## src/rtl/fc_seq_if.sv

```systemverilog
// fc_seq_if: request/response handshake and fc-side bundle for fc_seq
interface fc_seq_if #(parameter int N = 27);
  logic req_valid, req_ready, req_train;
  logic [N-1:0] req_fin, req_bin;
  logic fd_prop, bk_prop, fd_prop_done, bk_prop_done, oscillator;
  logic [N-1:0] fin, bin, fout, bout;
  logic rsp_valid, rsp_ready, rsp_timeout;
  logic [N-1:0] rsp_fout, rsp_bout;
  modport slave (
    input  req_valid, req_train, req_fin, req_bin, fd_prop_done, bk_prop_done, fout, bout, rsp_ready,
    output req_ready, fd_prop, bk_prop, fin, bin, oscillator, rsp_valid, rsp_timeout, rsp_fout, rsp_bout
  );
  modport master (
    output req_valid, req_train, req_fin, req_bin, fd_prop_done, bk_prop_done, fout, bout, rsp_ready,
    input  req_ready, fd_prop, bk_prop, fin, bin, oscillator, rsp_valid, rsp_timeout, rsp_fout, rsp_bout
  );
endinterface

```

## src/rtl/fc_seq.sv

```systemverilog
// fc_seq: sequences fc forward/backward propagation with timeout and response handshake
module fc_seq #(
  parameter int N = 27,
  parameter int TIMEOUT = 64
) (
  input  logic        clk_in,
  input  logic        rst_in,
  fc_seq_if.slave     s,
  output logic        busy,
  output logic [15:0] iter_count
);
  typedef enum logic [2:0] {IDLE, FWD, FWAIT, BWD, BWAIT, RESP} state_t;
  state_t state;
  logic train;
  logic [15:0] cnt;
  logic tmo;
  assign tmo = cnt == 16'(TIMEOUT - 1);
  assign s.req_ready = state == IDLE;
  assign busy = state != IDLE;
  always_ff @(posedge clk_in) begin
    if (rst_in) begin
      state <= IDLE;
      train <= 1'b0;
      cnt <= '0;
      iter_count <= '0;
      s.fd_prop <= 1'b0;
      s.bk_prop <= 1'b0;
      s.fin <= '0;
      s.bin <= '0;
      s.oscillator <= 1'b0;
      s.rsp_valid <= 1'b0;
      s.rsp_timeout <= 1'b0;
      s.rsp_fout <= '0;
      s.rsp_bout <= '0;
    end else begin
      s.oscillator <= !s.oscillator;
      s.fd_prop <= 1'b0;
      s.bk_prop <= 1'b0;
      case (state)
        IDLE: if (s.req_valid) begin
          state <= FWD;
          s.fd_prop <= 1'b1;
          s.fin <= s.req_fin;
          s.bin <= s.req_bin;
          train <= s.req_train;
          s.rsp_fout <= '0;
          s.rsp_bout <= '0;
          s.rsp_timeout <= 1'b0;
        end
        FWD: begin
          state <= FWAIT;
          cnt <= '0;
        end
        FWAIT: if (s.fd_prop_done) begin
          s.rsp_fout <= s.fout;
          state <= train ? BWD : RESP;
          s.bk_prop <= train;
          s.rsp_valid <= !train;
        end else if (tmo) begin
          state <= RESP;
          s.rsp_valid <= 1'b1;
          s.rsp_timeout <= 1'b1;
        end else cnt <= cnt + 16'd1;
        BWD: begin
          state <= BWAIT;
          cnt <= '0;
        end
        BWAIT: if (s.bk_prop_done || tmo) begin
          // done wins over a timeout landing in the same cycle
          if (s.bk_prop_done) s.rsp_bout <= s.bout;
          s.rsp_timeout <= !s.bk_prop_done;
          state <= RESP;
          s.rsp_valid <= 1'b1;
        end else cnt <= cnt + 16'd1;
        RESP: if (s.rsp_ready) begin
          state <= IDLE;
          s.rsp_valid <= 1'b0;
          if (train && !s.rsp_timeout && iter_count != 16'hFFFF) iter_count <= iter_count + 16'd1;
        end
        default: state <= IDLE;
      endcase
    end
  end
endmodule

```

## src/flat_wrapper.sv

```systemverilog
// flat-port wrapper written by rule: the top's interface ports become plain ports
module fc_seq_flat 
#(
  parameter int N = 27,
  parameter int TIMEOUT = 64
)
  (clk_in, rst_in, busy, iter_count, s_req_valid, s_req_train, s_req_fin, s_req_bin, s_fd_prop_done, s_bk_prop_done, s_fout, s_bout, s_rsp_ready, s_req_ready, s_fd_prop, s_bk_prop, s_fin, s_bin, s_oscillator, s_rsp_valid, s_rsp_timeout, s_rsp_fout, s_rsp_bout);
  fc_seq_if #(.N(N)) s_i ();
  input  logic clk_in;
  input  logic rst_in;
  output logic busy;
  output logic [15:0] iter_count;
  input wire logic [$bits(s_i.req_valid)-1:0] s_req_valid;
  input wire logic [$bits(s_i.req_train)-1:0] s_req_train;
  input wire logic [$bits(s_i.req_fin)-1:0] s_req_fin;
  input wire logic [$bits(s_i.req_bin)-1:0] s_req_bin;
  input wire logic [$bits(s_i.fd_prop_done)-1:0] s_fd_prop_done;
  input wire logic [$bits(s_i.bk_prop_done)-1:0] s_bk_prop_done;
  input wire logic [$bits(s_i.fout)-1:0] s_fout;
  input wire logic [$bits(s_i.bout)-1:0] s_bout;
  input wire logic [$bits(s_i.rsp_ready)-1:0] s_rsp_ready;
  output wire logic [$bits(s_i.req_ready)-1:0] s_req_ready;
  output wire logic [$bits(s_i.fd_prop)-1:0] s_fd_prop;
  output wire logic [$bits(s_i.bk_prop)-1:0] s_bk_prop;
  output wire logic [$bits(s_i.fin)-1:0] s_fin;
  output wire logic [$bits(s_i.bin)-1:0] s_bin;
  output wire logic [$bits(s_i.oscillator)-1:0] s_oscillator;
  output wire logic [$bits(s_i.rsp_valid)-1:0] s_rsp_valid;
  output wire logic [$bits(s_i.rsp_timeout)-1:0] s_rsp_timeout;
  output wire logic [$bits(s_i.rsp_fout)-1:0] s_rsp_fout;
  output wire logic [$bits(s_i.rsp_bout)-1:0] s_rsp_bout;
  assign s_i.req_valid = s_req_valid;
  assign s_i.req_train = s_req_train;
  assign s_i.req_fin = s_req_fin;
  assign s_i.req_bin = s_req_bin;
  assign s_i.fd_prop_done = s_fd_prop_done;
  assign s_i.bk_prop_done = s_bk_prop_done;
  assign s_i.fout = s_fout;
  assign s_i.bout = s_bout;
  assign s_i.rsp_ready = s_rsp_ready;
  assign s_req_ready = s_i.req_ready;
  assign s_fd_prop = s_i.fd_prop;
  assign s_bk_prop = s_i.bk_prop;
  assign s_fin = s_i.fin;
  assign s_bin = s_i.bin;
  assign s_oscillator = s_i.oscillator;
  assign s_rsp_valid = s_i.rsp_valid;
  assign s_rsp_timeout = s_i.rsp_timeout;
  assign s_rsp_fout = s_i.rsp_fout;
  assign s_rsp_bout = s_i.rsp_bout;
  fc_seq #(.N(N), .TIMEOUT(TIMEOUT)) u_core (.clk_in(clk_in), .rst_in(rst_in), .s(s_i), .busy(busy), .iter_count(iter_count));
endmodule
```

## config.mk

```make
export PLATFORM = asap7
export DESIGN_NAME = fc_seq_flat
export DESIGN_NICKNAME = d
export VERILOG_FILES = /design/src/rtl/fc_seq_if.sv /design/src/rtl/fc_seq.sv /design/src/flat_wrapper.sv
export SDC_FILE = /design/constraint.sdc
export NUM_CORES = 1
export LEC_CHECK = 0
export BUFFER_PORTS_ARGS = -buffer_cell BUFx3_ASAP7_75t_R
export CORE_MARGIN = 1.2
export CORE_UTILIZATION = 40
export CORNER = TC
export CTS_CLUSTER_SIZE = 28
export DETAILED_ROUTE_END_ITERATION = 8
export PLACE_DENSITY = 0.67
export SLEW_MARGIN = 15
export SYNTH_ARGS = -nofsm -noshare
export SYNTH_HDL_FRONTEND = slang
export SYNTH_SLANG_ARGS = --single-unit
```

## constraint.sdc

```tcl
# times in ps, capacitances in fF
create_clock -name clk_in -period 300 [get_ports clk_in]
set_input_delay 60 -clock clk_in [delete_from_list [all_inputs] [get_ports clk_in]]
set_output_delay 60 -clock clk_in [all_outputs]
set_load 1 [all_outputs]
```

# == Yosys cells after proc, flatten, opt, wreduce, memory -nomap -nowiden ==
# Cells that the tools add are included.
# Widths: inputs -> output; s select.
# word_totals
regBits,149
output_inout_bits,131
# classes
addsub,2
n_eq_ne,17
mux,27
n_bitwise,3
n_reduce_logical,25
# op_table
operator,n
$mux 27,4
$pmux 27 s2,2
$mux 16,3
$pmux 16 s3,1
$add 16x1->16 const B,2
$mux 3,6
$pmux 3 s6,1
$eq 16x6->1 const B,1
$ne 16x16->1 const B,1
$reduce_and 4->1,4
$ne 2x2->1 const B,7
$reduce_bool 3->1,4
$mux 1,8
$eq 3x2->1 const B,2
$eq 3x3->1 const B,2
$pmux 1 s3,2
$reduce_and 3->1,2
$reduce_and 5->1,1
$logic_not 1->1,4
$ne 2x1->1 const B,2
$reduce_bool 2->1,2
$reduce_or 2->1,2
$eq 3x1->1 const B,1
$logic_not 3->1,1
6 further kinds,9

# == Logic depth before layout (Yosys ltp) ==
# Gate-level depths: netlist (run 1).
# logic_depth
ltp_word,4
mapped_depth,10
depth_no_buf,7

# == Least setup slack after synthesis (run 1) ==
# Ideal clock, no wire load.
# synth_path
path_kind,flip-flop to flip-flop
startpoint,reg u_core.state[2]
endpoint,reg u_core.iter_count[6]
arrival_time_ps,285.6
required_ps,279.9
setup_slack_ps,-5.7
path_stages_with_launch,9
n_path_buf,2
cell_sequence,DFFHQNx1 -> BUFx6f -> OR2x2 -> OR4x1 -> AO21x1 -> BUFx3 -> OR4x1 -> NAND2x1 -> OA211x2
# synth_between
elab_chain_cells,2
# synth_rtl
item,line,source
from (decl),fc_seq.sv:13,state_t state;
from (signal assigned),fc_seq.sv:56,state <= train ? BWD : RESP;
$eq 3x3->1,fc_seq.sv:39,case (state)
$reduce_and 3->1 (no source line),n/a,
to (signal assigned),fc_seq.sv:78,if (train && !s.rsp_timeout && iter_count != 16'hFFFF) iter_count <= iter_count + 16'd1;
to (decl),fc_seq.sv:10,output logic [15:0] iter_count
# No other way between the ends.
# A chain may end at the register's enable or synchronous reset.

# == Worst setup path after layout (run 1) ==
# layout_path
startpoint,reg u_core.state[0]
endpoint,reg u_core.iter_count[13]
# Same word-level chain as after synthesis.

==> metrics.txt, run 1 <==
CP peak stage delay ~76 ps; Sequential Power Share 0.364; Die Y approximately 18 um; Final min period between 200 and 300 ps; Logic pwr share 0.380; H-Tree Level Count 4; DR WL M4 ~390 um; first-pass GRT wire length roughly 3600 um; Hold Startpoint s_req_valid; synthesized net count 972; WHS Endpoint u_core.s.fd_prop; Layout Utilization 0.536; reg-to-reg setup timing slack ~2.6 ps; max-slew violation count 0; CTS buffer count 17; syn avg cell area about 0.12 sq um; Primary FF master, synth DFFHQNx1; Die Area roughly 330 sq um; CP Max Fanout 5; sw frac 0.321; Core Area approximately 250 sq um; Reg-to-Reg End u_core.iter_count[13]; Worst-path clk slew between 15 and 20 ps; M2 WL between 900 and 1000 um; share of cells above drive strength 1 0.476; DR vias about 7.9k; beginning of the worst register-to-register path u_core.state[0]; Int Power 1.48 mW; GP Congestion roughly 0.53; RSZ-0062 raised after global routing yes; largest cells by area after synthesis DFFHQNx1 43%, INVx1 9.3%, OA211x2 7.3%; M3 routed WL 938 um; power per cell area 16,500 nW/um^2; # rows 58; vias per cell 6.31; most common cell in the netlist INVx1; worst hold path class in -> reg; Overall Global Routing Usage 0.0831; vias in the first global route about 7.4k; Clk pwr share 0.256; Total Routed Length between 2000 and 2500 um; Cells on Worst Hold Path 3; Critical Path Start Type flop; Antenna diodes 0; io pins about 250; Worst Clk Skew ~5.4 ps; Remaining DRCs 0; Relative slew margins 0.538; largest net degree at the start of global routing 64; switching power about 0.7 mW; register area share after synthesis 0.434; CP cell instances OR2x2 -> OR4x1 -> OR4x1 -> OR4x1 -> XNOR2x1 -> AND2x2; Final Net Count approximately 1.2k; die width ~18 um; Tcrit/Tclk final 0.991; Final Hold Viols 0; dpl ws -8.68 ps; #FFs+latches synth 149; count of final setup violators 0; Peak Freq between 3000 and 4000 MHz; PortBufs around 250; CP arrival between 300 and 400 ps; Critical Path Slowest Stage Cell DFFHQNx2; Syn Inst Count 857; Commonest cells post-synth 214 x INVx1, 149 x DFFHQNx1, 75 x OR3x1; Clock Root Buffer BUFx4; WP data required between 300 and 400 ps; initial detailed-routing violation count ~210; CP endpoint kind flop; Reg2Reg Depth 6; area grow syn2layout 32.2%; status complete, no violations; Max-Cap Viols 0; Yosys cell types 32; most frequent cell on the critical path OR4x1; CTS Buffer Depth 2; per-cell routed wire length 1.87 um; TritonRoute pass-1 iters 4; starting density of the core 0.406; Ys Warns 1; Post-synth ARST share 0; LEAKAGE roughly 140 nW; Slew @ Worst Pin ~150 ps; worst skew pair latency about 84 ps; area fraction of the dominant cell type after synthesis 0.434; placed wire-length estimate about 1700 um; final worst slack around 2.6 ps; Synth Cell Area 100 sq um; CTS tree built; VDD IR-drop max just over 6000 uV; crit path kind reg -> reg; Detail Route Antenna Nets 0; Sink Count around 150; cell taking the most area after synthesis DFFHQNx1; GRT Residual Overflow 0
## state kept, by name (all words and copies together), names as in the netlist
register	flops
u_core.cnt	16
u_core.iter_count	16
u_core.s.bin	27
u_core.s.bk_prop	1
u_core.s.fd_prop	1
u_core.s.fin	27
u_core.s.oscillator	1
u_core.s.rsp_bout	27
u_core.s.rsp_fout	27
u_core.s.rsp_timeout	1
u_core.s.rsp_valid	1
u_core.state	3
u_core.train	1
## placed cells by master, fill, tap and decap left out, drive strengths merged, types with 4 or more instances in the layout
master	Yosys	final
AND2	8	8
AND3	20	20
AO21	17	18
AO32	12	12
BUF	49	317
DFFHQN	149	149
INV	216	225
NAND2	18	18
NOR2	59	59
OA21	63	64
OA211	63	63
OAI21	8	8
OR2	67	67
OR3	76	76
OR4	16	16
XNOR2	4	4
## final cells by class
| class | instances | area (sq um) |
|---|---|---|
| clock inverter | 11 | 1.49 |
| timing repair buffer | 296 | 26.8 |
| inverter | 216 | 9.54 |
| sequential | 149 | 43.5 |
| clock buffer | 21 | 4.11 |
| multi-input combinational | 445 | 43.7 |
| fill | 1316 | 115 |
| tap | 116 | 3.38 |
## worst max-delay path: cells and delay by family, from the launching register on
kind / cells / cell delay (ps)
XOR/XNOR: 1 / 24
flip-flops: 1 / 76
AND/OR/NAND/NOR: 5 / 192
## worst max path at each step
stage | startpoint | end | cells after the start
floorplan | u_core.state[2] | u_core.iter_count[6] | 8
global placement | u_core.state[0] | u_core.s.rsp_fout[15] | 6
detailed placement | u_core.state[0] | u_core.s.rsp_fout[20] | 6
CTS | u_core.state[1] | s_req_ready | 4
global route | u_core.state[0] | u_core.iter_count[14] | 6
finish | u_core.state[0] | u_core.iter_count[13] | 6
## power groups by stage
stage	Combinational, mW	Sequential (mW)	Clock, mW
after floorplan	0.576	0.810	0
after detailed placement	0.814	0.813	0
after CTS	0.825	0.792	0.566
after global placement	0.813	0.812	0
final	0.827	0.793	0.557
after global routing	0.876	0.797	0.583
## per-layer routing
metal / up-vias / part of all wire / track usage
M5: 0 / 0.033 / 0.0192
M6: 0 / 0 / 0
M3: 533 / 0.40 / 0.141
M7: - / 0 / 0
M1: 3251 / - / -
M4: 94 / 0.17 / 0.0555
M2: 4029 / 0.40 / 0.196
## metrics by stage
stage               TNS, ps  hold slack [ps]  std cells  instance area, sq um  total power, mW
floorplan             -2.80             54.8        857                   100             1.39
global placement      -80.9             58.1       1211                   126             1.63
detailed placement     -208             58.3       1211                   126             1.63
CTS                   -35.7             14.4       1246                   131             2.18
global route          -15.9             13.9       1254                   132             2.26
finish                    0             16.8       1254                   132             2.18
## repair_timing
action,in CTS,in global routing
resized for setup,1,7
hold endpoints to repair,1,0
pin swaps,2,10
setup buffers,1,7
hold buffers,1,0
cloned,1,1
endpoints found under the setup margin,53,106
## cell families (layout without fill, tap and decap cells)
kind of cell	Yosys count	in the layout	share of synthesized area
simple gates	273	273	0.245
buf+inv	265	544	0.134
compound gates	166	168	0.180
flops	149	149	0.434
xor+xnor	4	4	0.00684
(Power assumes the default switching activity.)
==> inputs of run 2 (changes only) <==
--- a/config.mk
+++ b/config.mk
@@ -6,6 +6,7 @@
 export NUM_CORES = 1
 export LEC_CHECK = 0
 export BUFFER_PORTS_ARGS = -buffer_cell BUFx3_ASAP7_75t_R
+export CORE_ASPECT_RATIO = 1.1
 export CORE_MARGIN = 1.2
 export CORE_UTILIZATION = 40
 export CORNER = TC
==> run 2 against run 1 <==
  * Maximum frequency up 0.80%
  * Final cell count is essentially flat
  * Highest routed layer unchanged
  * Clock skew up 0.55 ps
  * Worst setup slack improved by 2.4 ps
  * Critical path type unchanged
  * Final area increased by 0.91%
  * Sequential power about the same
  * Largest power group unchanged
  * Critical endpoint unchanged
==> metrics.txt, run 2 (synthesis results as in run 1) <==
status complete, no violations; worst skew pair latency around 84 ps; Hold Startpoint rst_in; commonest non-fill, non-tap cell in the layout BUFx3; Total Routed Length ~2300 um; Critical Path Start u_core.state[0]; first-pass GRT wire length between 3000 and 4000 um; CP peak stage delay slightly above 60 ps; reg-to-reg setup timing slack 5 ps; WP data required ~380 ps; vias per cell roughly 6.2; CTS tree built; Reg-to-Reg End u_core.iter_count[13]; CP cell instances OR2x2 -> OR4x1 -> BUFx3 -> OR4x1 -> OR4x1 -> XNOR2x1 -> AND2x2; power after layout approximately 2.3 mW; TritonRoute pass-1 iters 4; Cells on Worst Hold Path 2; Overall Global Routing Usage 0.0814; CP arrival ~370 ps; Final min period about 300 ps; Final Non-Filler Cells around 1.3k; Setup TNS Final 0 ps; VDD IR-drop max about 5700 uV; PortBufs between 200 and 250; Relative slew margins 0.579; Sink Count ~150; crit-path leading delay family simple AND/OR/NAND/NOR gates; initial detailed-routing violation count ~210; Remaining DRCs 0; vias in the first global route around 7.4k; CP endpoint kind flop; Slew @ Worst Pin approximately 130 ps; Clock Root Buffer BUFx4; power per cell area 17,100 nW/um^2; Final Hold Viols 0; per-cell routed wire length between 1.5 and 2 um; H-Tree Level Count 4; placed wire-length estimate between 1500 and 2000 um; CP Buf/Inv Count 1; Worst-path clk slew approximately 16 ps; Worst Clk Skew 5.95 ps; Max-Cap Viols 0; Antenna diodes 0; # rows 60; Critical Path Start Type flop; worst hold path class in -> reg; starting density of the core 0.412; DR vias about 7.8k; io pins 246; CTS Buffer Depth 2; CP Max Fanout 4; Final Net Count between 1k and 1.5k; Die Y roughly 19 um; GP Congestion 0.538; beginning of the worst register-to-register path u_core.state[0]; LEAKAGE ~140 nW; Critical Path Slowest Stage Cell DFFHQNx1; count of final setup violators 0; Tcrit/Tclk final 0.983; share of cells above drive strength 1 0.473; highest-count cells in the layout ignoring fill and taps 282 x BUFx3, 213 x INVx1, 149 x DFFHQNx1, 74 x OR3x1, 67 x OR2x2; placed cells between 1k and 1.5k; die width between 15 and 20 um; area grow syn2layout 33.4%; Reg2Reg Depth 7; largest net degree at the start of global routing between 90 and 100; CTS buffer count 17; Detail Route Antenna Nets 0; Core Area 243 sq um; WHS Endpoint u_core.iter_count[15]; GRT Residual Overflow 0; most frequent cell on the critical path OR4x1; Die Area 332 sq um; crit path kind reg -> reg; max-slew violation count 0; RSZ-0062 raised after global routing yes; Peak Freq 3390 MHz
==> run 2: final cells by class <==
type	count	area (sq um)
clock buffers	24	5.74
well taps	120	3.50
flip-flops and latches	149	43.4
inverters	216	9.52
multi-input cells	444	43.6
repair buffers	295	26.7
fillers	1305	110
clock inverters	7	1.17
==> run 2: metal layers <==
metal	track usage	vias up	part of all wire	wire length, um
M5	0.0274	0	0.041	95
M3	0.142	474	0.42	967
M1	-	3246	-	-
M7	0	-	0	0
M6	0	0	0	0
M2	0.190	3978	0.41	945
M4	0.0443	98	0.13	295
==> run 2: worst max path at each step <==
stage,end,cells after the start
after global placement,u_core.iter_count[13],7
after global routing,u_core.iter_count[13],7
after floorplan,u_core.iter_count[6],8
after detailed placement,u_core.iter_count[13],7
after CTS,s_req_ready,4
final,u_core.iter_count[13],7
==> run 2: power by group <==
group	internal (mW)	switching, mW
Combinational	0.414	0.405
Sequential	0.756	0.0338
Clock	0.423	0.254
Total	1.59	0.693
==> run 2: timing repair <==
item / CTS / global route
pin swaps: 0 / 10
resized for setup: 1 / 10
cloned: 0 / 1
hold buffers: 1 / 0
hold endpoints to repair: 1 / 0
setup endpoints to repair: 23 / 62
setup buffers: 0 / 6
==> run 2: metrics by stage <==
stage	util	instance area [sq um]	worst slack, ps	hold slack, ps
after floorplan	-	100	-1.53	54.8
after global placement	0.516	126	2.46	59.9
after detailed placement	0.516	126	1.41	60.6
after CTS	0.545	133	-4.88	9.35
after global routing	0.549	134	-1.63	9.75
final	0.549	134	4.97	11.7
==> inputs of run 3 (changes only) <==
--- a/config.mk
+++ b/config.mk
@@ -12,7 +12,7 @@
 export CORNER = TC
 export CTS_CLUSTER_SIZE = 28
 export DETAILED_ROUTE_END_ITERATION = 8
-export PLACE_DENSITY = 0.67
+export PLACE_DENSITY = 0.65
 export SLEW_MARGIN = 15
 export SYNTH_ARGS = -nofsm -noshare
 export SYNTH_HDL_FRONTEND = slang
==> constraint.sdc (replaced) <==
# times in ps, capacitances in fF
create_clock -name clk_in -period 339 [get_ports clk_in]
set_input_delay 67.8 -clock clk_in [delete_from_list [all_inputs] [get_ports clk_in]]
set_output_delay 67.8 -clock clk_in [all_outputs]
set_load 1 [all_outputs]
==> run 3 against run 2 <==
  * Maximum frequency is 10% lower
  * Global-route usage is 0.18 points lower
  * Die area stayed put
  * First-iteration DRC count is 23% lower
  * Final cell count is 2.7% lower
  * Sequential power is 11% lower
  * Sequential share of layout area is 1.0 points higher
  * Clock skew is 0.76 ps higher
  * Non-clock buffer count is 33 lower
  * Worst setup slack better by 5.8 ps
  * Clock power is 19% lower
  * Highest routed layer unchanged
==> metrics.txt, run 3 (synthesis results as in run 1) <==
PostCTS Resize Cnt 1; # hold bufs at CTS 0; Die Y around 19 um; Antenna diodes 0; Sequential Power Share 0.363; Int Power ~1.3 mW; Worst Clk Skew 6.71 ps; PortBufs roughly 250; Fill cells around 1.3k; power per cell area 15,000 nW/um^2; CTS tree built; TritonRoute pass-1 iters 4; vias per cell ~6.2; worst hold path class in -> reg; placed cells between 1k and 1.5k; Die Area ~330 sq um; share of cells above drive strength 1 0.456; max-slew violation count 0; Core Area 243 sq um; WHS Endpoint u_core.s.fd_prop; H-Tree Level Count 4; CP cell instances INVx1 -> OR3x2 -> BUFx4f -> OAI21x1 -> BUFx3 -> OA21x2 -> NOR2x1; die width around 17 um; first-pass GRT wire length 3510 um; Clk pwr share 0.284; M2 WL around 930 um; highest-count cells in the layout ignoring fill and taps 257 x BUFx3, 213 x INVx1, 149 x DFFHQNx1, 74 x OR3x1, 67 x OR2x2; switching power 0.603 mW; CP Max Fanout 27; Clock Root Buffer BUFx4; DR WL M4 approximately 300 um; Reg2Reg Depth 7; crit path kind reg -> reg; Remaining DRCs 0; Detail Route Antenna Nets 0; vias in the first global route just over 7k; worst skew pair latency 85 ps; # rows 60; Reg-to-Reg End u_core.s.rsp_fout[24]; status complete, no violations; Final Hold Viols 0; Critical Path Slowest Stage Cell DFFHQNx1; LEAKAGE 134 nW; Layout Utilization 0.532; CP peak stage delay approximately 74 ps; commonest non-fill, non-tap cell in the layout BUFx3; DR vias 7,621; count of final setup violators 0; CTS Buffer Depth 2; CTS buffer count 17; largest net degree at the start of global routing 56; Max-Cap Viols 0; GP Congestion ~0.54; Final Net Count 1,204; post-CTS setup buffers 0; Peak Freq between 3000 and 4000 MHz; VDD IR-drop max 5810 uV; CP arrival 399 ps; M3 routed WL about 890 um; Final Cell Area between 100 and 150 sq um; Slew @ Worst Pin just under 200 ps; reg-to-reg setup timing slack between 10 and 15 ps; Total Routed Length between 2000 and 2500 um; io pins 246; worst hold margin 5.50 ps; Relative slew margins 0.400; sw frac 0.311; Cells on Worst Hold Path 2; Hold Startpoint s_req_valid; Critical Path Start u_core.state[0]; Logic pwr share 0.353; per-cell routed wire length 1.82 um; RSZ-0062 raised after global routing no; Overall Global Routing Usage 0.0796; Setup TNS Final 0 ps; Final Non-Filler Cells approximately 1.2k; area grow syn2layout 29.2%; Final min period around 330 ps; initial detailed-routing violation count ~160; GRT Residual Overflow 0; CP endpoint kind flop; starting density of the core 0.412; beginning of the worst register-to-register path u_core.state[0]; dpl cell area roughly 120 sq um; Worst-path clk slew 16 ps; WP data required about 410 ps; Critical Path Start Type flop; placed wire-length estimate 1600 um; Sink Count between 100 and 150; Tcrit/Tclk final 0.968
[run 3: changes by cell type in the layout (fill, tap and decap cells not counted), sizes merged]
cell / change
OA21: -1
CKINVDC: +1
BUF: -35
INV: +1
[run 3: metal layers]
layer,GRT usage,up-vias,part of all wire
M3,0.135,448,0.40
M4,0.0456,100,0.13
M5,0.0266,0,0.043
M2,0.189,3896,0.42
M1,-,3177,-
M6,0,0,0
M7,0,-,0
[run 3: how the worst max path moves through the flow]
stage                                  to  cells after the start
floorplan            u_core.iter_count[6]                      8
global placement    u_core.s.rsp_fout[14]                      7
detailed placement   u_core.s.rsp_fout[3]                      7
CTS                  u_core.s.rsp_fout[4]                      7
global route         u_core.s.rsp_fout[4]                      7
finish              u_core.s.rsp_fout[24]                      7
[run 3: layout make-up]
class                      count  area [sq um]  share of cell area
clock buffer                  22          5.00              0.0386
multi-input combinational    443          43.3               0.335
inverter                     216          9.52              0.0735
timing repair buffer         262          23.2               0.179
clock inverter                 9          1.50              0.0116
tap                          120          3.50              0.0270
sequential                   149          43.4               0.336
[run 3: per-stage QoR]
step	setup slack, ps	power, mW
CTS	5.09	1.96
global route	0.646	2.01
floorplan	33.3	1.23
finish	10.7	1.94
global placement	13.9	1.41
detailed placement	8.84	1.41
[run 3: power groups by stage]
stage               Sequential (mW)  Combinational, mW  Clock [mW]
floorplan                     0.716              0.509           0
global placement              0.722              0.689           0
detailed placement            0.722              0.687           0
CTS                           0.704              0.691       0.561
global route                  0.706              0.724       0.576
finish                        0.703              0.684       0.551
[run 3: worst max-delay path, delay by kind of cell (launching register included)]
kind | cells | cell delay (ps)
buffers and inverters | 3 | 117
DFF | 1 | 74
and+or+nand+nor | 2 | 65
AOI/OAI and AO/OA | 2 | 53
